==> src/rtl/traffic_pkg.sv <==
// ---------------------------------------------------------------------------
// traffic_pkg
// Definitions shared by the traffic light controller and its upstream
// request latch: the 7-bit light codes, the lane index constants, the
// decoded-light enum and a helper that maps a raw code onto that enum.
// ---------------------------------------------------------------------------
package traffic_pkg;

  // Raw light codes driven by the controller
  localparam logic [6:0] LIGHT_GREEN  = 7'b0010000;
  localparam logic [6:0] LIGHT_YELLOW = 7'b0010001;
  localparam logic [6:0] LIGHT_RED    = 7'b0101111;

  // Lane indices, shared bit order for detectors, requests and lights
  localparam int LANE_W    = 0;
  localparam int LANE_EL   = 1;
  localparam int LANE_NL   = 2;
  localparam int LANE_E    = 3;
  localparam int NUM_LANES = 4;

  typedef enum logic [1:0] {
    GREEN   = 2'd0,
    YELLOW  = 2'd1,
    RED     = 2'd2,
    INVALID = 2'd3
  } light_t;

  // Anything that is not exactly one of the three legal codes is INVALID.
  function automatic light_t decode_light(input logic [6:0] code);
    light_t result;
    case (code)
      LIGHT_GREEN:  result = GREEN;
      LIGHT_YELLOW: result = YELLOW;
      LIGHT_RED:    result = RED;
      default:      result = INVALID;
    endcase
    return result;
  endfunction

endpackage

==> src/rtl/light_code_decode.sv <==
// ---------------------------------------------------------------------------
// light_code_decode
// Purely combinational decode of one 7-bit light code into the 2-bit
// light_t enum (GREEN / YELLOW / RED / INVALID).
//
// Ports:
//   code   in  7  raw light code from the controller
//   light  out 2  decoded light
// ---------------------------------------------------------------------------
module light_code_decode
  import traffic_pkg::*;
(
  input  logic [6:0] code,
  output light_t     light
);

  always_comb begin
    light = decode_light(code);
  end

endmodule

==> src/rtl/vehicle_request_latch.sv <==
// ---------------------------------------------------------------------------
// vehicle_request_latch
// Debounces the four raw vehicle detectors and latches each one as a request
// that is held until the corresponding approach shows green. Also keeps a
// per-lane wait counter with a starvation flag, reports the largest wait,
// and latches a sticky fault on illegal or conflicting light codes.
//
// Optional build macro DET_SYNC_EN: when defined, Det passes through a
// two-flop synchronizer before debounce (request latency grows by 2 edges).
//
// Ports:
//   Clock    in  1       system clock, rising edge
//   Resetn   in  1       asynchronous active-low reset
//   Det      in  4       raw detectors (bit0 W, bit1 EL, bit2 NL, bit3 E)
//   WTL      in  7       W light code
//   ELTL     in  7       EL light code
//   NTL      in  7       NL light code
//   ETL      in  7       E light code
//   Req      out 4       latched requests, same bit order as Det
//   Starve   out 4       per-lane wait >= STARVE_LIM
//   WaitMax  out WAIT_W  largest of the four wait counters
//   Fault    out 1       sticky illegal / conflicting light code
// ---------------------------------------------------------------------------
module vehicle_request_latch
  import traffic_pkg::*;
#(
  parameter int unsigned DEB_CYCLES = 4,
  parameter int unsigned WAIT_W     = 8,
  parameter int unsigned STARVE_LIM = 200
) (
  input  logic              Clock,
  input  logic              Resetn,
  input  logic [3:0]        Det,
  input  logic [6:0]        WTL,
  input  logic [6:0]        ELTL,
  input  logic [6:0]        NTL,
  input  logic [6:0]        ETL,
  output logic [3:0]        Req,
  output logic [3:0]        Starve,
  output logic [WAIT_W-1:0] WaitMax,
  output logic              Fault
);

  localparam logic [3:0]        DEB_MAX    = 4'(DEB_CYCLES);
  localparam logic [WAIT_W-1:0] WAIT_SAT   = '1;
  localparam logic [WAIT_W-1:0] STARVE_THR = WAIT_W'(STARVE_LIM);

  // -------------------------------------------------------------------------
  // Light decode
  // -------------------------------------------------------------------------
  logic [6:0]        code_arr  [NUM_LANES];
  light_t            light_arr [NUM_LANES];
  logic [3:0]        green;
  logic [3:0]        invalid;

  assign code_arr[LANE_W]  = WTL;
  assign code_arr[LANE_EL] = ELTL;
  assign code_arr[LANE_NL] = NTL;
  assign code_arr[LANE_E]  = ETL;

  for (genvar gi = 0; gi < NUM_LANES; gi++) begin : g_decode
    light_code_decode u_decode (
      .code  (code_arr[gi]),
      .light (light_arr[gi])
    );
    assign green[gi]   = (light_arr[gi] == GREEN);
    assign invalid[gi] = (light_arr[gi] == INVALID);
  end

  // -------------------------------------------------------------------------
  // Optional detector synchronizer
  // -------------------------------------------------------------------------
  logic [3:0] det_deb;

`ifdef DET_SYNC_EN
  logic [3:0] det_meta_reg;
  logic [3:0] det_sync_reg;

  always_ff @(posedge Clock or negedge Resetn) begin
    if (!Resetn) begin
      det_meta_reg <= '0;
      det_sync_reg <= '0;
    end else begin
      det_meta_reg <= Det;
      det_sync_reg <= det_meta_reg;
    end
  end

  assign det_deb = det_sync_reg;
`else
  assign det_deb = Det;
`endif

  // -------------------------------------------------------------------------
  // Per-lane debounce, request latch and wait counter
  // -------------------------------------------------------------------------
  logic [WAIT_W-1:0] wait_arr [NUM_LANES];
  logic [3:0]        req_vec;
  logic [3:0]        starve_vec;

  for (genvar gi = 0; gi < NUM_LANES; gi++) begin : g_lane
    logic [3:0]        deb_cnt_reg;
    logic [3:0]        deb_cnt_next;
    logic              req_reg;
    logic              req_next;
    logic [WAIT_W-1:0] wait_reg;
    logic [WAIT_W-1:0] wait_next;
    logic              starve_reg;
    logic              starve_next;
    logic              present;

    // present is taken from the registered count, so Req rises one edge
    // after the count reaches DEB_CYCLES.
    assign present = (deb_cnt_reg == DEB_MAX);

    always_comb begin
      deb_cnt_next = deb_cnt_reg;
      req_next     = req_reg;
      wait_next    = wait_reg;

      // Any low sample restarts the run; saturate once present.
      if (!det_deb[gi]) begin
        deb_cnt_next = '0;
      end else if (deb_cnt_reg != DEB_MAX) begin
        deb_cnt_next = deb_cnt_reg + 4'd1;
      end

      // Green service clears the request even if a vehicle arrives on the
      // same edge; a vehicle still present re-requests once green ends.
      if (green[gi]) begin
        req_next  = 1'b0;
        wait_next = '0;
      end else begin
        if (present) begin
          req_next = 1'b1;
        end
        if (req_reg && (wait_reg != WAIT_SAT)) begin
          wait_next = wait_reg + 1'b1;
        end
      end

      // Computed from the next count so the flag lines up with the counter.
      starve_next = (wait_next >= STARVE_THR);
    end

    always_ff @(posedge Clock or negedge Resetn) begin
      if (!Resetn) begin
        deb_cnt_reg <= '0;
        req_reg     <= 1'b0;
        wait_reg    <= '0;
        starve_reg  <= 1'b0;
      end else begin
        deb_cnt_reg <= deb_cnt_next;
        req_reg     <= req_next;
        wait_reg    <= wait_next;
        starve_reg  <= starve_next;
      end
    end

    assign req_vec[gi]    = req_reg;
    assign starve_vec[gi] = starve_reg;
    assign wait_arr[gi]   = wait_reg;
  end

  assign Req    = req_vec;
  assign Starve = starve_vec;

  // -------------------------------------------------------------------------
  // Largest wait across the lanes (combinational over registered counters)
  // -------------------------------------------------------------------------
  logic [WAIT_W-1:0] wait_max;

  always_comb begin
    wait_max = '0;
    for (int i = 0; i < NUM_LANES; i++) begin
      if (wait_arr[i] > wait_max) begin
        wait_max = wait_arr[i];
      end
    end
  end

  assign WaitMax = wait_max;

  // -------------------------------------------------------------------------
  // Sticky fault
  // Legal green sets are {EL}, {E,W}, {E,NL}, {E} and {}: EL must be green
  // alone, and W / NL must never be green together.
  // -------------------------------------------------------------------------
  logic conflict;
  logic fault_reg;
  logic fault_next;

  assign conflict = (green[LANE_EL] &
                     (green[LANE_W] | green[LANE_NL] | green[LANE_E])) |
                    (green[LANE_W] & green[LANE_NL]);

  assign fault_next = fault_reg | (|invalid) | conflict;

  always_ff @(posedge Clock or negedge Resetn) begin
    if (!Resetn) begin
      fault_reg <= 1'b0;
    end else begin
      fault_reg <= fault_next;
    end
  end

  assign Fault = fault_reg;

endmodule

==> config.mk <==
export PLATFORM = asap7
export DESIGN_NAME = vehicle_request_latch
export DESIGN_NICKNAME = d
export VERILOG_FILES = /design/src/rtl/traffic_pkg.sv /design/src/rtl/light_code_decode.sv /design/src/rtl/vehicle_request_latch.sv
export SDC_FILE = /design/constraint.sdc
export NUM_CORES = 1
export LEC_CHECK = 0
export ABC_AREA = 1
export CORE_MARGIN = 1.2
export CORE_UTILIZATION = 64
export CORNER = TC
export CTS_CLUSTER_SIZE = 25
export DETAILED_ROUTE_END_ITERATION = 10
export DONT_BUFFER_PORTS = 1
export PLACE_DENSITY = 0.87
export SETUP_SLACK_MARGIN = 40.0
export SYNTH_ARGS = -nofsm -noshare
export SYNTH_HDL_FRONTEND = slang
export SYNTH_SLANG_ARGS = --single-unit
==> constraint.sdc <==
# times in ps, capacitances in fF
create_clock -name Clock -period 752 [get_ports Clock]
set_clock_uncertainty 15 [all_clocks]
set_input_delay 37.6 -clock Clock [delete_from_list [all_inputs] [get_ports Clock]]
set_output_delay 37.6 -clock Clock [all_outputs]
set_load 5 [all_outputs]
# --- Word-level counts from Yosys, hierarchy flattened ---
# Index checks and enable logic that the tools add are counted.
word_totals:
  in_bits: 34
  ff_bits: 57
  elab_cells: 117
  output_inout_bits: 17
op_classes:
  bitwise: 7
  mux: 32
  eq_ne: 32
  addsub: 8
  n_reduce_logical: 13
  order_cmp: 8
op_table:
  columns: ["op", "count"]
  rows:
  - ["$mux W8", 12]
  - ["$eq A7 B5 Y1 const B", 8]
  - ["$add A8 B1 Y8 const B", 4]
  - ["$ge A8 B8 Y1 const B", 4]
  - ["$mux W4", 8]
  - ["$ne A8 B8 Y1 const B", 4]
  - ["$eq A7 B6 Y1 const B", 4]
  - ["$gt A8 B8 Y1", 3]
  - ["$pmux W2 S3", 4]
  - ["$add A4 B1 Y4 const B", 4]
  - ["$eq A4 B3 Y1 const B", 4]
  - ["$ne A4 B3 Y1 const B", 4]
  - ["$eq A2 B2 Y1 const B", 4]
  - ["$gt A8 B1 Y1 const B", 1]
  - ["$logic_not A2 Y1", 4]
  - ["$mux W1", 8]
  - ["$ne A2 B1 Y1 const B", 4]
  - ["$reduce_bool A2 Y1", 4]
  - ["$or A1 B1 Y1", 5]
  - ["$logic_and A1 B1 Y1", 4]
  - ["$reduce_or A4 Y1", 1]
  - ["$and A1 B1 Y1", 2]

# --- Longest topological paths before layout ---
# Gate-level depths: netlist of run 1.
depth:
  depth_word: 8
  mapped_depth: 24
  mapped_depth_nobuf: 23

# --- Modules after synthesis ---
# A second synthesis of run 1 with hierarchy kept.
unflattened:
  cells_unflattened: 667
  hier_area_um2: 79.301
by_module_without_submodules:
  columns: ["mod", "instances", "area_per_inst_um2", "seq_area_each_um2", "cells_each"]
  rows:
  - ["vehicle_request_latch", 1, 72.885, 21.608, 611]
  - ["light_code_decode", 4, 1.604, 0.000, 14]

# --- Worst setup path after synthesis of run 1 ---
# OpenSTA, ideal clock, no wires.
synth_timing:
  path_kind: "flip-flop to output port"
  start: "reg g_lane[0].wait_reg[7]"
  end: "out WaitMax[0]"
  stages_incl_launch_ff: 23
  required_time_ps: 699.4
  path_buffers: 0
  t_arrival_ps: 622.6
  slack_ps: 76.8
  path_cell_list: "DFFASRHQNx1 -> INVx1 -> NOR2x1 -> INVx1 -> OAI21x1 -> AOI21x1 -> OAI21x1 -> NAND2x2 -> NAND2x1 -> AOI21x1 -> NOR2x2 -> NOR2x1 -> NAND2x1 -> OAI21x1 -> NAND2x2 -> NAND2x1 -> NAND2x1 -> XOR2x2 -> NAND2x1 -> NOR2x2 -> NAND2x2 -> NAND3x1 -> NAND2x1"
synth_via:
  elab_chain_cells: 8
synth_lines:
  columns: ["item", "line", "rtl"]
  rows:
  - ["from (decl)", "vehicle_request_latch.sv:106", "logic [WAIT_W-1:0] wait_reg;"]
  - ["from (signal assigned)", "vehicle_request_latch.sv:155", "wait_reg <= wait_next;"]
  - ["$gt A8 B1 Y1", "vehicle_request_latch.sv:176", "if (wait_arr[i] > wait_max) begin"]
  - ["$mux W8 (*)", "vehicle_request_latch.sv:176", null]
  - ["$gt A8 B8 Y1", "vehicle_request_latch.sv:176", null]
  - ["$mux W8 (*)", "vehicle_request_latch.sv:176", null]
  - ["$gt A8 B8 Y1", "vehicle_request_latch.sv:176", null]
  - ["$mux W8 (*)", "vehicle_request_latch.sv:176", null]
  - ["$gt A8 B8 Y1", "vehicle_request_latch.sv:176", null]
  - ["$mux W8 (*)", "vehicle_request_latch.sv:176", null]
  - ["to (decl)", "vehicle_request_latch.sv:40", "output logic [WAIT_W-1:0] WaitMax,"]
# Every way passes the cells marked *; elsewhere a longest branch is shown, timed or not.

# --- Final worst setup path of run 1 ---
layout_timing:
  start: "reg g_lane[1].wait_reg[2]"
  end: "out WaitMax[6]"
layout_via:
  elab_chain_cells: 6
layout_lines:
  columns: ["item", "line"]
  rows:
  - ["from (decl)", "vehicle_request_latch.sv:106"]
  - ["from (signal assigned)", "vehicle_request_latch.sv:155"]
  - ["$gt A8 B8 Y1", "vehicle_request_latch.sv:176"]
  - ["$mux W8 (*)", "vehicle_request_latch.sv:176"]
  - ["$gt A8 B8 Y1", "vehicle_request_latch.sv:176"]
  - ["$mux W8 (*)", "vehicle_request_latch.sv:176"]
  - ["$gt A8 B8 Y1", "vehicle_request_latch.sv:176"]
  - ["$mux W8 (*)", "vehicle_request_latch.sv:176"]
# Marked as above.

==> flow_metrics.tcl, run 1 <==
set metrics [dict create \
    status "complete, no violations" \
    path_class "flip-flop to primary output" \
    timing_max_transition_violations_final 0 \
    fin_crit_sh 0.9456 \
    detail_route.wirelength_mm 1.656 \
    synth.cell_area_um2 75.10 \
    drive_gt1_frac 0.2464 \
    detailedRoute.firstPassIterationCount 4 \
    synthCells 640 \
    number_of_top_level_design_ports 51 \
    detailed_place_hpwl_mm 1.163 \
    antenna_violating_nets_post_route 0 \
    worst_setup_path_start_kind "flip-flop" \
    total_track_usage 0.1079 \
    yosysSeqAreaShare 0.2877 \
    globalRoute.totalOverflow 0 \
    die_height_um 13.23 \
    start_util 0.6637 \
    insertedDiodeCount 0 \
    area_delta_synth_final_pct 18.03 \
    critical_path.max_fanout 7 \
    setup_repair_after_global_routing_missed_its_margin "yes" \
    sink_count_of_the_clock_tree 57 \
    number_of_max_capacitance_violations_reported 0 \
    std_cell_rows 39 \
    synth.top_cell.area_share 0.2877 \
    clock_buffers_created_by_tritoncts 9 \
    clk-insertion-delay-late_ps 61 \
    worst-r2r-setup-slack_ps 276 \
    fin_tns_setup_ps 0 \
    worst_path_max_delay_cell "DFFASRHQNx1_ASAP7_75t_R" \
    numPortBuffers 0 \
    multiInputGateArea_um2 47.91 \
    avgViaCountPerCell 6.912 \
    synth_ff_type "DFFASRHQNx1_ASAP7_75t_R" \
    worstHoldPathType "input port to flip-flop" \
    cp_data_required_time_ps 699 \
    cp-end-kind "primary output" \
    routed_wire_length_per_instance_um 1.951 \
    synth.top_cells.by_area "DFFASRHQNx1_ASAP7_75t_R, AOI21x1_ASAP7_75t_R, NOR2x1_ASAP7_75t_R, NAND2x1_ASAP7_75t_R, OAI21x1_ASAP7_75t_R" \
    filler_cells_inserted 459 \
    detail_route.iter0.violations 57 \
    mostFrequentLayoutCell "INVx1_ASAP7_75t_R" \
    ys_warn_count 1 \
    cpPeakStageDelay_ps 79 \
    remaining_drc_errors 0 \
    ys_async_sr_fraction 1.000 \
    synthDistinctLibCells 31 \
    design.die.area_um2 175.1 \
    clk_root_buffer_cell "BUFx4_ASAP7_75t_R" \
    layout.cells.most_common_list "INVx1_ASAP7_75t_R, NOR2x1_ASAP7_75t_R, AOI21x1_ASAP7_75t_R" \
    worst-endpoint-arrival_ps 659 \
    timing.critical_path.cells "INVx2 > NAND2x1 > AOI21x1 > AOI21x1 > OAI21x1 > NAND2x2 > NAND2x2 > AOI21x1 > OAI21x1 > NOR3x2 > NAND2x2 > INVx4 > NOR2x2 > BUFx6f > NAND2x1 > AOI21x1 > INVx2 > NAND3x1 > NOR2x2 > NAND2x2 > NAND3x1 > NAND2x2" \
    achievable-frequency_mhz 1406 \
    yosys.area.top_type "DFFASRHQNx1_ASAP7_75t_R" \
    final.min_clock_period_ps 711.1 \
    clock_pin_slew_reported_for_the_worst_setup_and_hold_paths_after_clock_tree_synthesis_ps 21 \
    coreArea_um2 113.2 \
    timing_hold_violations_final 0 \
    max_ffs_per_register 32 \
    worst_pin_slew_ps 255.6 \
    cts.htree.levels 3 \
    cts_tree "done" \
    num-nets-final 800 \
    crit_top_cell "NAND2x2_ASAP7_75t_R" \
    grt_pass1_wl_mm 2.534 \
    syn_avg_cell_area_um2 0.1173 \
    dieWidth_um 13.23 \
    grt_max_degree 58 \
    final_wtd_congestion 0.6173 \
    cts_buffer_depth 2 \
    slew_hr 0.2013 \
    routed-via-count 5868 \
    number_of_global_route_vias_before_repair 5469 \
    synth.ff_latch_count 57 \
    sequential_cell_area_um2 21.61 \
    setup_viol_count_final 0 \
]
## repair_timing
action | 4_1_cts | 5_1_grt
pin swaps | 12 | 33
resized for setup | 10 | 21
setup buffers | 35 | 15
hold buffers | 18 | 1
endpoints found under the setup margin | 7 | 7
hold endpoints to repair | 74 | 1
## synth_stat cells, types with 2 or more instances
library cell,count
NOR2x1_ASAP7_75t_R,73
AND2x4_ASAP7_75t_R,2
NAND2x1_ASAP7_75t_R,68
OR5x1_ASAP7_75t_R,2
AND3x1_ASAP7_75t_R,41
NOR3x1_ASAP7_75t_R,3
AOI21x1_ASAP7_75t_R,59
AND5x1_ASAP7_75t_R,4
BUFx6f_ASAP7_75t_R,2
NOR2x2_ASAP7_75t_R,5
BUFx2_ASAP7_75t_R,11
OR3x1_ASAP7_75t_R,13
AO21x1_ASAP7_75t_R,26
INVx2_ASAP7_75t_R,5
DFFASRHQNx1_ASAP7_75t_R,57
OAI21x1_ASAP7_75t_R,48
XNOR2x2_ASAP7_75t_R,4
OR4x1_ASAP7_75t_R,2
NAND3x1_ASAP7_75t_R,24
XNOR2x1_ASAP7_75t_R,3
OA21x2_ASAP7_75t_R,17
NAND2x2_ASAP7_75t_R,10
AND4x1_ASAP7_75t_R,6
INVx1_ASAP7_75t_R,121
XOR2x2_ASAP7_75t_R,8
AND2x2_ASAP7_75t_R,21
## routing by layer
metal,share of wire,routed length (um),vias up,global-route usage
M7,0,0,-,0
M2,0.32,535,3163,0.2285
M1,-,-,2236,-
M3,0.53,884,435,0.2322
M6,0,0,0,0
M5,0.015,25,0,0.01949
M4,0.13,210,34,0.04347
## worst max-delay path: cells and delay by family (launching register included)
family / cells / cell delay (ps)
and+or+nand+nor: 12 / 284
AOI/OAI and AO/OA: 6 / 138
buffers and inverters: 4 / 85
DFF: 1 / 79
## layout make-up
| class | instances | share of cell area |
|---|---|---|
| Inverter | 127 | 0.06513 |
| Multi-Input combinational cell | 441 | 0.5405 |
| Sequential cell | 57 | 0.2438 |
| Clock inverter | 3 | 0.002632 |
| Tap cell | 78 | 0.02566 |
| Tie cell | 57 | 0.02813 |
| Timing Repair Buffer | 73 | 0.07615 |
| Clock buffer | 13 | 0.01809 |
## logic make-up (layout without fill, tap and decap cells)
logic type / Yosys count / in the layout / share of synthesized area
other cells: 1 / 57 / 0.0005824
flops: 57 / 57 / 0.2877
simple gates: 275 / 275 / 0.3663
compound gates: 151 / 151 / 0.2211
buf+inv: 141 / 216 / 0.09163
xor+xnor: 15 / 15 / 0.03262
## metrics by stage
stage	cells	hold slack, ps	setup slack (ps)	area [um2]	util
global placement	764	3.634	47.37	78.97	0.6978
CTS	833	0.06044	39.44	85.99	0.7600
floorplan	696	1.437	76.84	77.55	-
finish	849	2.735	40.90	88.65	0.7834
global route	849	0.8437	19.65	88.65	0.7834
detailed placement	764	3.648	34.39	78.97	0.6978
## worst paths after layout
kind	start	to	cells past startpoint
max	g_lane[1].wait_reg[2]	WaitMax[6]	22
min	ETL[3]	Fault	3
max reg2reg	g_lane[2].wait_reg[3]	g_lane[2].starve_reg	13
min reg2reg	g_lane[2].deb_cnt_reg[3]	g_lane[2].deb_cnt_reg[3]	2
max in group asynchronous	Resetn	g_lane[0].wait_reg[3]	1
min in group asynchronous	Resetn	g_lane[3].starve_reg	1
Power of run 1 is not shown: default switching activity piles up to over one toggle a cycle in this logic, so the estimate is an artifact.
==> run 2, diff against run 1 <==
--- a/config.mk
+++ b/config.mk
@@ -5,7 +5,6 @@
 export SDC_FILE = /design/constraint.sdc
 export NUM_CORES = 1
 export LEC_CHECK = 0
-export ABC_AREA = 1
 export CORE_MARGIN = 1.2
 export CORE_UTILIZATION = 64
 export CORNER = TC
==> flow_metrics.tcl, run 2 <==
set metrics [dict create \
    status "complete, no violations" \
    report.power.total_mw 0.8488 \
    ys_warn_count 1 \
    number_of_top_level_design_ports 51 \
    timing_hold_violations_final 0 \
    ys_async_sr_fraction 1.000 \
    path_class "flip-flop to primary output" \
    worst_pin_slew_ps 246.3 \
    vdd.ir_drop.worst_mv 5.840 \
    cts_tree "done" \
    cp-end-kind "primary output" \
    cp_data_required_time_ps 699 \
    cts_buffer_depth 2 \
    multiInputGateArea_um2 39.91 \
    worstHoldPathType "input port to asynchronous set/reset pin" \
    clock_buffers_created_by_tritoncts 9 \
    cts.htree.levels 3 \
    clk-insertion-delay-late_ps 64 \
    timing_max_transition_violations_final 0 \
    synthCells 519 \
    routed_wire_length_per_instance_um 1.974 \
    synth-xor-area-share 0.07202 \
    placedCellCount 620 \
    sequential_cell_area_um2 21.61 \
    max_ffs_per_register 32 \
    start_util 0.6607 \
    synth_adder_area_share 0.005875 \
    total_track_usage 0.1046 \
    worst_path_max_delay_cell "DFFASRHQNx1_ASAP7_75t_R" \
    clk_root_buffer_cell "BUFx2_ASAP7_75t_R" \
    drive_gt1_frac 0.3555 \
    yosysSeqAreaShare 0.3225 \
    synth.top_cells.by_area "DFFASRHQNx1_ASAP7_75t_R, OR3x1_ASAP7_75t_R, AND3x1_ASAP7_75t_R, NAND2x1_ASAP7_75t_R, XNOR2x2_ASAP7_75t_R" \
    worst_setup_path_start_kind "flip-flop" \
    fin_cells 690 \
    achievable-frequency_mhz 1355 \
    insertedDiodeCount 0 \
    design.die.area_um2 159.6 \
    area_delta_synth_final_pct 12.42 \
    yosys.area.top_type "DFFASRHQNx1_ASAP7_75t_R" \
    synth_compound_area_frac 0.2063 \
    synth.top_cell.area_share 0.3225 \
    layout.cells.most_common_list "DFFASRHQNx1_ASAP7_75t_R, TIEHIx1_ASAP7_75t_R, INVx1_ASAP7_75t_R" \
    globalRoute.totalOverflow 0 \
    dieWidth_um 12.63 \
    number_of_max_capacitance_violations_reported 0 \
    synth_comb_area_leader "simple AND/OR/NAND/NOR gates" \
    synth.ff_latch_count 57 \
    synthDistinctLibCells 43 \
    yosys-top-cells-count "INVx1_ASAP7_75t_R, DFFASRHQNx1_ASAP7_75t_R, OR3x1_ASAP7_75t_R" \
    final_wtd_congestion 0.5785 \
    fin_crit_sh 0.9813 \
    power_density_mw_per_mm2 11270 \
    sink_count_of_the_clock_tree 57 \
    remaining_drc_errors 0 \
    synth.cell_area_um2 67.01 \
    cpPeakStageDelay_ps 90 \
    critical_path.max_fanout 8 \
    syn_avg_cell_area_um2 0.1291 \
    setup_repair_after_global_routing_missed_its_margin "yes" \
    synthMostInstantiatedCell "INVx1_ASAP7_75t_R" \
    detail_route.wirelength_mm 1.362 \
    antenna_violating_nets_post_route 0 \
    routed-via-count 5155 \
    setup_viol_count_final 0 \
    synth_simple_gate_area_share 0.3005 \
    filler_cells_inserted 453 \
    worst-endpoint-arrival_ps 685 \
    final.min_clock_period_ps 737.9 \
    number_of_global_route_vias_before_repair 4814 \
    timing.critical_path.cells "XNOR2x2 > AND4x2 > AND3x4 > OR3x2 > OR4x1 > AO32x1 > AND3x1 > OR3x2 > BUFx3 > AND3x1 > AO21x2 > AO211x2 > OR4x2 > OR3x1 > OA211x2" \
    die_height_um 12.63 \
    coreArea_um2 101.4 \
    timing.critical_path.max_delay_family "simple AND/OR/NAND/NOR gates" \
    numPortBuffers 0 \
    num-nets-final 645 \
    slew_hr 0.2304 \
    grt_max_degree 58 \
    critical_path.n_buffers_inverters 1 \
    grt_pass1_wl_mm 2.253 \
    clock_pin_slew_reported_for_the_worst_setup_and_hold_paths_after_clock_tree_synthesis_ps 34 \
    synth_ff_type "DFFASRHQNx1_ASAP7_75t_R" \
    detailed_place_hpwl_um 972.5 \
    detail_route.iter0.violations 133 \
    detailedRoute.firstPassIterationCount 4 \
    avgViaCountPerCell 7.471 \
    fin_tns_setup_ps 0 \
    std_cell_rows 37 \
    power_leakage_nw 55.44 \
]
## run 2: final timing paths
path                                        from               endpoint  slack [ps]  depth (start not counted)
max                        g_lane[1].wait_reg[4]             WaitMax[3]          14                         15
min in group Clock                       ELTL[6]                  Fault           5                          3
min reg2reg                g_lane[3].wait_reg[2]  g_lane[3].wait_reg[2]          69                          2
min                                       Resetn  g_lane[3].wait_reg[7]           4                          1
max in group asynchronous                 Resetn  g_lane[2].wait_reg[4]         666                          1
max reg2reg                g_lane[0].wait_reg[6]   g_lane[0].starve_reg         308                         12
## run 2: what timing repair did
| action | 4_1_cts | 5_1_grt |
|---|---|---|
| cloned | 3 | 0 |
| endpoints found under the setup margin | 7 | 7 |
| pin swaps | 22 | 5 |
| setup buffers | 26 | 4 |
| gates resized for setup | 11 | 2 |
| hold buffers | 21 | 0 |
| hold endpoints to repair | 102 | 0 |
## run 2: per-stage QoR
stage / hold slack [ps] / utilization / cell area (um2) / setup slack (ps)
after floorplan: 1.437 / - / 69.46 / 111.1
after global placement: 2.424 / 0.6771 / 68.67 / 24.60
after detailed placement: 2.293 / 0.6771 / 68.67 / 13.19
after CTS: 3.820 / 0.7381 / 74.85 / 22.02
after global routing: 0.8616 / 0.7428 / 75.33 / -2.634
final: 4.333 / 0.7428 / 75.33 / 14.09
## run 2: kinds of logic (layout without fill, tap and decap cells)
logic type,after synthesis,count (layout)
xor gates and xnor gates,30,30
buffers and inverters,95,133
and+or+nand+nor,217,218
other,1,57
adders and majority gates,3,3
DFF,57,57
AOI/OAI and AO/OA,116,118
## run 2: routing by layer
metal / wire, um / vias to the layer above / part of all wire / track usage
M1: - / 1941 / - / -
M2: 444 / 2774 / 0.33 / 0.2242
M3: 709 / 397 / 0.52 / 0.2236
M4: 178 / 37 / 0.13 / 0.03733
M5: 26 / 4 / 0.019 / 0.02251
M6: 1 / 2 / 0.00073 / 0
M7: 1 / - / 0.00073 / 0
## run 2: area by class of cell
class	instances	share of cell area
clock buffer	12	0.01335
clock inverter	4	0.004258
inverter	58	0.03426
multi-input combinational	369	0.5297
sequential	57	0.2868
tap	74	0.02864
tie	57	0.03309
timing repair buffer	59	0.06987
## run 2: report_power, final
group	total, mW	internal [mW]	switching [mW]	leakage [nW]
registers	0.170	0.117	0.0532	9.52
clock network	0.0570	0.0224	0.0346	1.42
logic	0.622	0.308	0.314	44.5
total	0.849	0.447	0.402	55.4
Power figures use the tool's default switching activity.
